This run uses the IHP SG13G2 PDK with a modified .lib file. The gates' delay, capacitance and power values were changed, so the results differ from those of the original IHP SG13G2. The other PDK files (.lef, .gds, wire RC) are unchanged.

===== config.mk =====
export PLATFORM = ihp-sg13g2
export DESIGN_NAME = mips_control_register_write_scheduler
export DESIGN_NICKNAME = d
export VERILOG_FILES = /design/src/rtl/mips_control_register_write_scheduler.sv
export SDC_FILE = /design/constraint.sdc
export NUM_CORES = 1
export LEC_CHECK = 0
export BUFFER_PORTS_ARGS = -buffer_cell sg13g2_buf_2
export CAP_MARGIN = 20
export CORE_AREA = 25 25 167 170
export CTS_CLUSTER_SIZE = 4
export DETAILED_ROUTE_END_ITERATION = 16
export DIE_AREA = 0 0 192 195
export GPL_ROUTABILITY_DRIVEN = 0
export GPL_TIMING_DRIVEN = 0
export LIB_FILES = /design/modified/sg13g2_stdcell_typ_1p20V_25C.lib
export PLACE_DENSITY = 0.6
export SKIP_CTS_REPAIR_TIMING = 1
export SLEW_MARGIN = 20
export SYNTH_ARGS = -nofsm -noshare
export SYNTH_HDL_FRONTEND = slang
export SYNTH_SLANG_ARGS = --single-unit

===== constraint.sdc =====
create_clock -name clock -period 1.46 [get_ports clock]
set_input_delay 0.219 -clock clock [delete_from_list [all_inputs] [get_ports clock]]
set_output_delay 0.219 -clock clock [all_outputs]
set_load 0.01 [all_outputs]

===== src/rtl/mips_control_register_write_scheduler.sv =====
// mips_control_register_write_scheduler
//
// Shares the single register-file write port between the in-order writeback
// stage and one long-latency unit. It also keeps a pending-write scoreboard so
// decode stalls on RAW/WAW hazards against long-latency destinations.
//
// Ports:
//   clock, resetN          clock, asynchronous active-low reset
//   wbValid/wbAddr/wbData  writeback result (absolute priority, never stalled)
//   luValid/luAddr/luData  long-latency result offer
//   luReady                long-latency result accepted this cycle
//   reserveValid/Addr      decode issues a long-latency op to this destination
//   readAddr1/readAddr2    decode source registers
//   decodeWriteValid/Addr  decode destination register
//   hazardStall            hold decode (source or destination pending)
//   starveStall            hold fetch/decode so a writeback bubble appears
//   writeEnable/Addr/Data  registered register-file write port
module mips_control_register_write_scheduler #(
   parameter int unsigned STARVE_LIMIT = 4
) (
   input  logic        clock,
   input  logic        resetN,
   input  logic        wbValid,
   input  logic [4:0]  wbAddr,
   input  logic [31:0] wbData,
   input  logic        luValid,
   input  logic [4:0]  luAddr,
   input  logic [31:0] luData,
   output logic        luReady,
   input  logic        reserveValid,
   input  logic [4:0]  reserveAddr,
   input  logic [4:0]  readAddr1,
   input  logic [4:0]  readAddr2,
   input  logic        decodeWriteValid,
   input  logic [4:0]  decodeWriteAddr,
   output logic        hazardStall,
   output logic        starveStall,
   output logic        writeEnable,
   output logic [4:0]  writeAddr,
   output logic [31:0] writeData
);

   localparam logic [3:0] LIMIT = 4'(STARVE_LIMIT);

   logic [31:0] busy_q, busy_d;
   logic [3:0]  starve_cnt_q, starve_cnt_d;
   logic        lu_accept;
   logic        reserve_ok;
   logic        we_d;
   logic [4:0]  waddr_d;
   logic [31:0] wdata_d;

   // Arbitration: writeback always wins.
   assign luReady   = luValid & ~wbValid;
   assign lu_accept = luValid & luReady;

   assign hazardStall = busy_q[readAddr1] | busy_q[readAddr2] |
                        (decodeWriteValid & busy_q[decodeWriteAddr]);

   assign reserve_ok = reserveValid & ~hazardStall;

   // Write-port capture; register 0 is captured but never strobed.
   always_comb begin
      we_d    = 1'b0;
      waddr_d = writeAddr;
      wdata_d = writeData;
      if (wbValid) begin
         we_d    = (wbAddr != '0);
         waddr_d = wbAddr;
         wdata_d = wbData;
      end else if (lu_accept) begin
         we_d    = (luAddr != '0);
         waddr_d = luAddr;
         wdata_d = luData;
      end
   end

   // Scoreboard update: clear first, then set, so a same-cycle set wins.
   always_comb begin
      busy_d = busy_q;
      if (lu_accept)
         busy_d[luAddr] = 1'b0;
      if (reserve_ok)
         busy_d[reserveAddr] = 1'b1;
      busy_d[0] = 1'b0;
   end

   // Starvation counter: counts lost arbitrations, saturates at LIMIT,
   // clears on acceptance or when the offer is withdrawn.
   always_comb begin
      starve_cnt_d = starve_cnt_q;
      if (!luValid || luReady)
         starve_cnt_d = '0;
      else if (starve_cnt_q != LIMIT)
         starve_cnt_d = starve_cnt_q + 4'd1;
   end

   always_ff @(posedge clock or negedge resetN) begin
      if (!resetN) begin
         writeEnable  <= 1'b0;
         writeAddr    <= '0;
         writeData    <= '0;
         busy_q       <= '0;
         starve_cnt_q <= '0;
         starveStall  <= 1'b0;
      end else begin
         writeEnable  <= we_d;
         writeAddr    <= waddr_d;
         writeData    <= wdata_d;
         busy_q       <= busy_d;
         starve_cnt_q <= starve_cnt_d;
         // Registered from the next count so the stall appears in the same
         // cycle the counter holds LIMIT and drops the cycle after acceptance.
         starveStall  <= (starve_cnt_d == LIMIT);
      end
   end

endmodule


===== ihp-sg13g2_excerpts/config.mk =====
# From ihp-sg13g2/config.mk (excerpt)
# A value set with ?= is a default, which the design's own settings replace.
export DONT_USE_CELLS += \
sg13g2_lgcp_1 \
sg13g2_sighold \
sg13g2_slgcp_1 \
sg13g2_dfrbp_2
export MIN_ROUTING_LAYER    ?= Metal2
export MAX_ROUTING_LAYER    ?= Metal5

===== ihp-sg13g2_excerpts/tech.lef =====
# From ihp-sg13g2/lef/sg13g2_tech.lef (excerpt)
LAYER Metal2
  TYPE ROUTING ;
  DIRECTION VERTICAL ;
  PITCH 0.48 ;
  WIDTH 0.20 ;
END Metal2
LAYER Metal3
  TYPE ROUTING ;
  DIRECTION HORIZONTAL ;
  PITCH 0.42 ;
  WIDTH 0.20 ;
END Metal3
LAYER Metal4
  TYPE ROUTING ;
  DIRECTION VERTICAL ;
  PITCH 0.48 ;
  WIDTH 0.20 ;
END Metal4
LAYER Metal5
  TYPE ROUTING ;
  DIRECTION HORIZONTAL ;
  PITCH 0.42 ;
  WIDTH 0.20 ;
END Metal5
# From ihp-sg13g2/lef/sg13g2_stdcell.lef (excerpt)
SITE CoreSite
  CLASS CORE ;
  SIZE 0.48 BY 3.78 ;
END CoreSite

===== ihp-sg13g2_excerpts/setRC.tcl =====
# From ihp-sg13g2/setRC.tcl (excerpt)
# kohm/um and pF/um, for estimates until the routed wires are extracted.
set_layer_rc -layer Metal2 -resistance 2.53519E-03 -capacitance 1.69121E-04
set_layer_rc -layer Metal3 -resistance 1.54329E-03 -capacitance 1.82832E-04
set_layer_rc -layer Metal4 -resistance 6.31424E-04 -capacitance 1.66454E-04
set_layer_rc -layer Metal5 -resistance 6.84051E-04 -capacitance 8.57431E-05
set_wire_rc -signal -resistance 2.07259E-03 -capacitance 1.73072E-04
set_wire_rc -clock -resistance 2.48603E-03 -capacitance 1.44812E-04

===== ihp-sg13g2_excerpts/modified/cells.lib =====
/* modified .lib (not the original values) */
/* Excerpt of the modified library that the flow read. Cells: for some kinds of gate, the type with
   the most instances after synthesis. Some cells of the worst setup path after layout are included.
   Delay tables are given for some arcs of that path, cut to the rows and columns near its slews and
   loads. Of an arc's conditions, only those that set its delay on the path are kept. The other
   tables are samples, cut to their first index points. Everything else is left out. */
/* /design/modified/sg13g2_stdcell_typ_1p20V_25C.lib (modified) */
library (sg13g2_stdcell_typ_1p20V_25C) {
  delay_model : table_lookup;
  capacitive_load_unit (1,pf);
  leakage_power_unit : "1pW";
  time_unit : "1ns";
  voltage_unit : "1V";
  nom_voltage : 1.2;
  power_lut_template (POWER_7x7ds1) {
    variable_1 : input_transition_time;
    variable_2 : total_output_net_capacitance;
  }
  lu_table_template (TIMING_DELAY_7x7ds1) {
    variable_1 : input_net_transition;
    variable_2 : total_output_net_capacitance;
  }
  power_lut_template (passive_POWER_7x1ds1) {
    variable_1 : input_transition_time;
  }
  cell (sg13g2_a21oi_1) {
    area : 9.072;
    cell_leakage_power : 100.74;
    pin (Y) {
      direction : "output";
      function : "!((A1*A2)+B1)";
    }
    pin (A1) {
      direction : "input";
      capacitance : 0.00280295;
    }
    pin (A2) {
      direction : "input";
      capacitance : 0.00283603;
    }
    pin (B1) {
      direction : "input";
      capacitance : 0.00267681;
    }
  }
  cell (sg13g2_a22oi_1) {
    area : 10.8486;
    pin (Y) {
      direction : "output";
      function : "!((A1*A2)+(B1*B2))";
      timing () {
        related_pin : "A2";
        timing_sense : negative_unate;
        timing_type : combinational;
        when : "(A1 * B1)";
        cell_rise (TIMING_DELAY_7x7ds1) {
          index_1 ("0.0186, 0.0966");
          index_2 ("0.001, 0.0234");
          values ( \
            "0.0368348, 0.115302", \
            "0.0548623, 0.135571" \
          );
        }
      }
    }
    pin (A1) {
      direction : "input";
      capacitance : 0.00288636;
    }
    pin (A2) {
      direction : "input";
      capacitance : 0.00287899;
    }
    pin (B1) {
      direction : "input";
      capacitance : 0.00282522;
    }
    pin (B2) {
      direction : "input";
      capacitance : 0.00280431;
    }
  }
  cell (sg13g2_and2_1) {
    area : 9.072;
    cell_leakage_power : 89.4465;
    pin (X) {
      direction : "output";
      function : "(A*B)";
      timing () {
        related_pin : "A";
        timing_sense : positive_unate;
        timing_type : combinational;
        cell_rise (TIMING_DELAY_7x7ds1) {
          index_1 ("0.0186, 0.0966");
          index_2 ("0.001, 0.0234");
          values ( \
            "0.0424304, 0.0864525", \
            "0.0630318, 0.107677" \
          );
        }
      }
    }
    pin (A) {
      direction : "input";
      capacitance : 0.00188149;
    }
    pin (B) {
      direction : "input";
      capacitance : 0.00187673;
    }
  }
  cell (sg13g2_buf_1) {
    area : 7.2576;
    cell_leakage_power : 90.4599;
    pin (X) {
      direction : "output";
      function : "A";
    }
    pin (A) {
      direction : "input";
      capacitance : 0.00230866;
    }
  }
  cell (sg13g2_buf_2) {
    area : 9.072;
    pin (X) {
      direction : "output";
      function : "A";
      timing () {
        related_pin : "A";
        timing_sense : positive_unate;
        timing_type : combinational;
        cell_fall (TIMING_DELAY_7x7ds1) {
          index_1 ("0.0186, 0.0966");
          index_2 ("0.001, 0.0468");
          values ( \
            "0.040902, 0.0821206", \
            "0.0652102, 0.1073" \
          );
        }
      }
    }
    pin (A) {
      direction : "input";
      capacitance : 0.00267165;
    }
  }
  cell (sg13g2_dfrbpq_1) {
    area : 48.9888;
    cell_leakage_power : 234.837;
    pin (Q) {
      direction : "output";
      function : "IQ";
      timing () {
        related_pin : "CLK";
        timing_sense : non_unate;
        timing_type : rising_edge;
        cell_rise (TIMING_DELAY_7x7ds1) {
          index_1 ("0.0186, 0.0966, 0.174");
          index_2 ("0.001, 0.0234");
          values ( \
            "0.0953503, 0.135149", \
            "0.118269, 0.158418", \
            "0.133927, 0.174003" \
          );
        }
      }
    }
    pin (CLK) {
      direction : "input";
      capacitance : 0.00285277;
      internal_power () {
        rise_power (passive_POWER_7x1ds1) {
          index_1 ("0.0186, 0.0966");
          values ( \
            "0.00972118, 0.00938124" \
          );
        }
      }
    }
    pin (D) {
      direction : "input";
      capacitance : 0.00146221;
    }
    pin (RESET_B) {
      direction : "input";
      capacitance : 0.00523926;
    }
    ff (IQ,IQN) {
      clear : "RESET_B'";
      clocked_on : "CLK";
      next_state : "D";
    }
  }
  cell (sg13g2_inv_1) {
    area : 5.4432;
    cell_leakage_power : 40.322;
    pin (Y) {
      direction : "output";
      function : "!(A)";
      timing () {
        related_pin : "A";
        timing_sense : negative_unate;
        timing_type : combinational;
        cell_rise (TIMING_DELAY_7x7ds1) {
          index_1 ("0.0186, 0.0966");
          index_2 ("0.001, 0.0234, 0.039");
          values ( \
            "0.0148066, 0.0611258, 0.0922586", \
            "0.02868, 0.0917129, 0.124086" \
          );
        }
      }
    }
    pin (A) {
      direction : "input";
      capacitance : 0.00229396;
    }
  }
  cell (sg13g2_mux4_1) {
    area : 38.1024;
    cell_leakage_power : 283.635;
    pin (X) {
      direction : "output";
      function : "(A0*(!S0*!S1))+(A1*(S0*!S1))+(A2*(!S0*S1))+(A3*(S0*S1))";
      timing () {
        related_pin : "A2";
        timing_sense : positive_unate;
        timing_type : combinational;
        cell_fall (TIMING_DELAY_7x7ds1) {
          index_1 ("0.0186, 0.0966");
          index_2 ("0.001, 0.0234, 0.039");
          values ( \
            "0.112123, 0.165616, 0.191742", \
            "0.133207, 0.186707, 0.213125" \
          );
        }
      }
      internal_power () {
        related_pin : "S1";
        rise_power (POWER_7x7ds1) {
          index_1 ("0.0186, 0.0966, 0.174");
          index_2 ("0.001, 0.0234");
          values ( \
            "0.00557735, 0.00580175", \
            "0.0057974, 0.0060692", \
            "0.00600136, 0.00620694" \
          );
        }
      }
    }
    pin (A0) {
      direction : "input";
      capacitance : 0.00183638;
    }
    pin (A1) {
      direction : "input";
      capacitance : 0.00182143;
    }
    pin (A2) {
      direction : "input";
      capacitance : 0.00183549;
    }
    pin (A3) {
      direction : "input";
      capacitance : 0.00187625;
    }
    pin (S0) {
      direction : "input";
      capacitance : 0.00544419;
    }
    pin (S1) {
      direction : "input";
      capacitance : 0.00331191;
    }
  }
  cell (sg13g2_nand2_1) {
    area : 7.2576;
    cell_leakage_power : 56.0595;
    pin (Y) {
      direction : "output";
      function : "!(A*B)";
    }
    pin (A) {
      direction : "input";
      capacitance : 0.00271277;
    }
    pin (B) {
      direction : "input";
      capacitance : 0.00279943;
    }
  }
  cell (sg13g2_nand4_1) {
    area : 10.8864;
    pin (Y) {
      direction : "output";
      function : "!(A*B*C*D)";
      timing () {
        related_pin : "C";
        timing_sense : negative_unate;
        timing_type : combinational;
        cell_fall (TIMING_DELAY_7x7ds1) {
          index_1 ("0.0186, 0.0966");
          index_2 ("0.001, 0.0234");
          values ( \
            "0.076814, 0.249401", \
            "0.101695, 0.278489" \
          );
        }
      }
    }
    pin (A) {
      direction : "input";
      capacitance : 0.00269877;
    }
    pin (B) {
      direction : "input";
      capacitance : 0.00282972;
    }
    pin (C) {
      direction : "input";
      capacitance : 0.00284733;
    }
    pin (D) {
      direction : "input";
      capacitance : 0.00281938;
    }
  }
  cell (sg13g2_nor2b_1) {
    area : 9.072;
    cell_leakage_power : 104.206;
    pin (Y) {
      direction : "output";
      function : "!(A+!B_N)";
      timing () {
        related_pin : "A";
        timing_sense : negative_unate;
        timing_type : combinational;
        cell_rise (TIMING_DELAY_7x7ds1) {
          index_1 ("0.0186, 0.0966, 0.174");
          index_2 ("0.001, 0.0234");
          values ( \
            "0.0222529, 0.105895", \
            "0.0367001, 0.128117", \
            "0.0444883, 0.149185" \
          );
        }
      }
    }
    pin (A) {
      direction : "input";
      capacitance : 0.0020172;
    }
    pin (B_N) {
      direction : "input";
      capacitance : 0.00156349;
    }
  }
  cell (sg13g2_o21ai_1) {
    area : 9.072;
    cell_leakage_power : 63.32;
    pin (Y) {
      direction : "output";
      function : "!((A1+A2)*B1)";
      timing () {
        related_pin : "A1";
        timing_sense : negative_unate;
        timing_type : combinational;
        cell_rise (TIMING_DELAY_7x7ds1) {
          index_1 ("0.0186, 0.0966");
          index_2 ("0.001, 0.0234");
          values ( \
            "0.0421101, 0.140885", \
            "0.0600694, 0.1613" \
          );
        }
      }
      internal_power () {
        related_pin : "B1";
        rise_power (POWER_7x7ds1) {
          index_1 ("0.0186, 0.0966");
          index_2 ("0.001, 0.0234");
          values ( \
            "0.00113925, 0.00148473", \
            "0.00103608, 0.00132595" \
          );
        }
      }
    }
    pin (A1) {
      direction : "input";
      capacitance : 0.00276467;
    }
    pin (A2) {
      direction : "input";
      capacitance : 0.00273929;
    }
    pin (B1) {
      direction : "input";
      capacitance : 0.0026319;
    }
  }
  cell (sg13g2_or4_1) {
    area : 14.5152;
    cell_leakage_power : 95.5639;
    pin (X) {
      direction : "output";
      function : "(A+B+C+D)";
      timing () {
        related_pin : "A";
        timing_sense : positive_unate;
        timing_type : combinational;
        cell_rise (TIMING_DELAY_7x7ds1) {
          index_1 ("0.0186, 0.0966, 0.174");
          index_2 ("0.001, 0.0234");
          values ( \
            "0.0425565, 0.0864303", \
            "0.0696969, 0.113474", \
            "0.0884514, 0.133007" \
          );
        }
      }
    }
    pin (A) {
      direction : "input";
      capacitance : 0.00227731;
    }
    pin (B) {
      direction : "input";
      capacitance : 0.00219749;
    }
    pin (C) {
      direction : "input";
      capacitance : 0.00216866;
    }
    pin (D) {
      direction : "input";
      capacitance : 0.00209642;
    }
  }
  cell (sg13g2_xnor2_1) {
    area : 14.5152;
    cell_leakage_power : 83.7498;
    pin (Y) {
      direction : "output";
      function : "!(A^B)";
      timing () {
        related_pin : "A";
        timing_sense : non_unate;
        timing_type : combinational;
        cell_rise (TIMING_DELAY_7x7ds1) {
          index_1 ("0.0186, 0.0966, 0.174");
          index_2 ("0.001, 0.0234");
          values ( \
            "0.0380773, 0.13049", \
            "0.0573565, 0.153008", \
            "0.069333, 0.172457" \
          );
        }
      }
    }
    pin (A) {
      direction : "input";
      capacitance : 0.0053407;
    }
    pin (B) {
      direction : "input";
      capacitance : 0.00483389;
    }
  }
}

The following results are with the modified .lib, not the original.
; Use of the excerpt's cells after synthesis
[synth_cells_by_type]
columns = lib_cell, n, total_area_um2
row1 = o21ai_1, 102, 925.3
row2 = nand2_1, 77, 558.8
row3 = dfrbpq_1, 74, 3625.2
row4 = nor2b_1, 51, 462.7
row5 = a21oi_1, 37, 335.7
row6 = buf_1, 30, 217.7
row7 = mux4_1, 20, 762.0
row8 = inv_1, 5, 27.2
row9 = and2_1, 4, 36.3
row10 = buf_2, 3, 27.2
row11 = or4_1, 2, 29.0
row12 = xnor2_1, 2, 29.0
row13 = a22oi_1, 2, 21.7
row14 = nand4_1, 1, 10.9
row15 = types not in the excerpt (15), 62, 849.1
row16 = total, 472, 7918.0

; Worst setup path after layout, arc by arc
; With extracted wires. A load is pins plus wire; the timer also models wire resistance, so a delay can differ from the table's value at that load.
[layout_launch]
path_kind = input to output
port_arrival_ns = 0.2190
[layout_arcs]
columns = lib_cell, pins, edges, wire_delay_in_ns, input_transition_ns, fanout, load_cap_pF, arc_delay_ns
row1 = buf_2, A -> X, rise -> rise, 0.0001, 0.0001, 2, 0.0104, 0.0412
row2 = buf_2, A -> X, rise -> rise, 0.0001, 0.0210, 3, 0.0161, 0.0538
row3 = buf_2, A -> X, rise -> rise, 0.0002, 0.0288, 8, 0.0450, 0.0854
row4 = mux2_1, S -> X, rise -> fall, 0.0013, 0.0673, 1, 0.0036, 0.1104
row5 = mux4_1, A2 -> X, fall -> fall, 0.0000, 0.0243, 1, 0.0082, 0.1308
row6 = a22oi_1, A2 -> Y, fall -> rise, 0.0001, 0.0347, 1, 0.0048, 0.0538
row7 = nand4_1, C -> Y, rise -> fall, 0.0001, 0.0468, 1, 0.0085, 0.1439
row8 = buf_4, A -> X, fall -> fall, 0.0001, 0.1246, 5, 0.0422, 0.0921
row9 = buf_8, A -> X, fall -> fall, 0.0007, 0.0324, 3, 0.0165, 0.0503
row10 = buf_1, A -> X, fall -> fall, 0.0002, 0.0148, 8, 0.0409, 0.0969
row11 = buf_2, A -> X, fall -> fall, 0.0008, 0.0880, 1, 0.0170, 0.0771
[layout_path_end]
arrival_time_ns = 1.1586
t_required_ns = 1.2410
path_slack_ns = 0.0824

The following results are with the modified .lib, not the original.
==> run_results.csv <==
group,metric,value,unit
finish,post-route-util,51.41,%
placement,post-dp-hpwl,17.37,mm
synth,post_synth_inst_count,472,
critical_path,r2r_slack,0.49,ns
die,die_span_in_y,195,um
critical_path,critical_path.endpoint_type,"output port",
synth,synth_fp_nets,572,
routing,wirelength,21.02,mm
critical_path,rr_startpoint,"busy_q[27]",
global_routing,grt_pass1_vias,4324,
status,violations,"max-fanout violations",
worst_hold_path,hold_end,"writeData[21]",
placement,dp_cells,635,
synth,synth_register_bits,74,
synth,ys_flop_type,"sg13g2_dfrbpq_1",
timing,worst_pin_slew,0.1662,ns
finish,final_net_count,754,
timing,slew_headroom,93.37,%
cts,clock_pin_slew_on_the_worst_setup_and_hold_paths,0.02,ns
critical_path,worst-setup-path-type,"primary input to output port",
routing,post_drt_wl_per_cell,31.95,um
finish,diodes,0,
die,core.rowCount,37,
power,power_density,625.7,nW/um^2
global_routing,globalRouteTotalUtil,7.574,%
global_routing,grt_first_pass_wirelength,31.69,mm
timing,report.final.hold_viol_count,0,
timing,max_fanout_violation_count,1,
global_routing,grt-ovfl-total,0,
power,power.share.combinational,15.6,%
cts,worst_skew_pair.late_latency,0.19,ns
finish,share_of_final_layout_standard_cells_stronger_than_drive_strength_1,25.53,%
finish,final_cells,658,
critical_path,timing.critical_path.arrival,1.16,ns
placement,dpl_cell_area,9339,sq um
power,static-leakage-power,0.3487,uW
cts,tritoncts,"done",
timing,finalCriticalPeriod,1.378,ns
worst_hold_path,hold_class,"primary input to flip-flop",
synth,leading_area_contributor_after_synthesis,"sg13g2_dfrbpq_1",
power,internal-power,4986,uW
routing,metal3_length,10.41,mm
synth,syn_area,7918,sq um
routing,route.vias.total,4081,
critical_path,cp_max_fo,8,
critical_path,crit_path_cell_trace,"buf_2 > buf_2 > buf_2 > mux2_1 > mux4_1 > a22oi_1 > nand4_1 > buf_4 > buf_8 > buf_1 > buf_2",
critical_path,critPathSlowestCell,"sg13g2_nand4_1",
routing,drt_pre_antenna_iters,4,
critical_path,crit_top_cell,"sg13g2_buf_2",
cts,cts_max_path_buffers,2,
die,num_tap_cells,0,
job,max_cap_violations,0,
die,effective_utilization_at_floorplan,40.12,%
timing,finalSetupTns,0,ns
worst_hold_path,hold_path.startpoint,"wbData[21]",
die,dieArea,37440,sq um
synth,sequential_fraction_of_the_synthesis_area,45.78,%
critical_path,ff2ff_path_depth,9,
critical_path,startpoint_type,"primary input",
cts,cts_num_sinks,74,
power,sw_frac_of_total,21.46,%
synth,netlist_top_cells_area,"sg13g2_dfrbpq_1 46%, sg13g2_o21ai_1 12%, sg13g2_mux4_1 9.6%",
routing,drcViolationCount,0,
timing,finalCritPeriodShare,94.36,%
timing,clock.fmax,725.9,MHz
synth,proportion_of_netlist_area_held_by_the_largest_area_contributor,45.78,%
placement,io_buffer_count,131,
timing,unrepaired_setup_endpoints_after_global_routing,"false",
critical_path,cp_slowest_stage_delay,0.14,ns
global_routing,grt_start_max_net_pins,17,
timing,worst_clock_skew,0.01293,ns
routing,final_antenna_net_count,0,
die,pin_count,141,
synth,synth_area_per_cell,16.78,sq um
power,power.share.sequential,47.7,%
power,net_load_switching_power,1362,uW
status,status,"complete, but fails checks",
synth,warnings_synthesis,1,
global_routing,number_of_antenna_violations_at_the_first_check_in_global_routing,0,
cts,h-tree-depth,4,
finish,multi_input_area,3859,sq um
power,vdd.ir_drop.worst,8.983,mV
die,die_x,192,um
routing,detailroute.wirelength.metal4,538,um
cts,tritoncts.num_buffers,17,
die,design.core.area,19740,sq um
routing,via_per_inst,6.202,
routing,detailedRoute.firstIterationViolations,238,
synth,netlist-cell-type-count,29,
finish,layout.filler_cells,1130,
timing,slew_viol_final,0,
critical_path,worst_r2r_endpoint,"busy_q[10]",
cts,cts_root_buf,"sg13g2_buf_8",
timing,finalHoldWorstSlack,0.1395,ns
critical_path,timing.critical_path.required,1.24,ns
power,clock_group_share_of_total_power,36.7,%
routing,detail_route.wirelength.metal2,10.07,mm
timing,setup_viol,0,
worst_hold_path,whs_path_depth,3,
finish,ff_latch_area,3625,sq um
finish,syn2layout_area_growth,28.14,%
finish,design_area,10150,sq um
cells in the mapped netlist, types with 3 or more instances:
master	n
sg13g2_nand2b_1	4
sg13g2_buf_2	3
sg13g2_buf_1	30
sg13g2_inv_1	5
sg13g2_mux2_1	16
sg13g2_dfrbpq_1	74
sg13g2_buf_8	5
sg13g2_and2_1	4
sg13g2_nor2_1	7
sg13g2_nand2_1	77
sg13g2_nand3_1	3
sg13g2_nor2b_1	51
sg13g2_nor4_1	3
sg13g2_and3_1	3
sg13g2_o21ai_1	102
sg13g2_nor3_1	9
sg13g2_a21oi_1	37
sg13g2_nand3b_1	3
sg13g2_buf_4	3
sg13g2_mux4_1	20
cells by family after synthesis:
kind of cell           share of synthesized area [%]
AO/OA/AOI/OAI                                  16.57
XOR/XNOR                                      0.5500
buffers and inverters                          5.477
flip-flops                                     45.78
multiplexers                                   13.29
AND/OR/NAND/NOR                                18.33
worst max-delay path, delay by kind of cell:
kind                   cells  cell delay, ns
and+or+nand+nor            1            0.14
AOI/OAI and AO/OA          1            0.05
buffers and inverters      7            0.50
muxes                      2            0.24
layer usage:
metal	GRT usage [%]	vias to the layer above	share of wire, %
Metal1	-	2108	-
Metal4	0.01167	0	2.6
Metal2	17.53	1884	48
Metal5	0	-	0
Metal3	13.14	89	50
cell usage in the layout, fill, tap and decap left out, types with 2 or more instances in the layout:
cell type	Yosys	final
sg13g2_inv_1	5	5
sg13g2_a21oi_1	37	37
sg13g2_and2_1	4	4
sg13g2_buf_4	3	3
sg13g2_nand2b_1	4	4
sg13g2_and3_1	3	3
sg13g2_buf_2	3	142
sg13g2_nand2_1	77	77
sg13g2_mux4_1	20	20
sg13g2_nor4_1	3	3
sg13g2_or4_1	2	2
sg13g2_nor3_1	9	9
sg13g2_o21ai_1	102	102
sg13g2_nand3b_1	3	3
sg13g2_buf_8	5	6
sg13g2_a221oi_1	2	2
sg13g2_xnor2_1	2	2
sg13g2_dfrbpq_1	74	74
sg13g2_nor2b_1	51	51
sg13g2_buf_16	0	16
sg13g2_mux2_1	16	16
sg13g2_buf_1	30	60
sg13g2_nand3_1	3	3
sg13g2_a22oi_1	2	2
sg13g2_nor2_1	7	7
layout make-up:
class | instances | share of cell area, %
flip-flops and latches | 74 | 35.73
multi-input cells | 352 | 38.04
repair buffers | 163 | 14.04
clock buffers | 23 | 7.922
plain buffers | 41 | 4.006
inverters | 5 | 0.2682
metrics by stage:
stage / setup slack (ns) / total power [uW]
after CTS: 0.02238 / 6385
after global placement: 0.2566 / 3956
after detailed placement: 0.02243 / 4027
final: 0.08238 / 6348
after floorplan: 0.4249 / 3544
after global routing: 0.01647 / 6623
power groups by stage:
stage / combinational, uW / clock [uW] / sequential [uW]
6_report: 988 / 2330 / 3030
5_1_grt: 1100 / 2460 / 3070
4_1_cts: 990 / 2360 / 3030
3_5_place_dp: 986 / 0 / 3040
3_3_place_gp: 934 / 0 / 3020
2_1_floorplan: 582 / 0 / 2960
registers in the layout, summed over array words and instances, names as in the netlist:
| name | flops |
|---|---|
| writeAddr | 5 |
| busy_q | 31 |
| writeData | 32 |
| writeEnable | 1 |
| starveStall | 1 |
| starve_cnt_q | 4 |
how the worst max path moves through the flow:
stage,startpoint,endpoint,slack [ns],cells past startpoint
2_1_floorplan,readAddr1[2],hazardStall,0.42,8
3_3_place_gp,readAddr2[1],hazardStall,0.26,9
3_5_place_dp,readAddr2[1],hazardStall,0.02,12
4_1_cts,readAddr2[1],hazardStall,0.02,12
5_1_grt,readAddr2[1],hazardStall,0.02,11
6_report,readAddr2[1],hazardStall,0.08,11
Power figures use the tool's default switching activity.
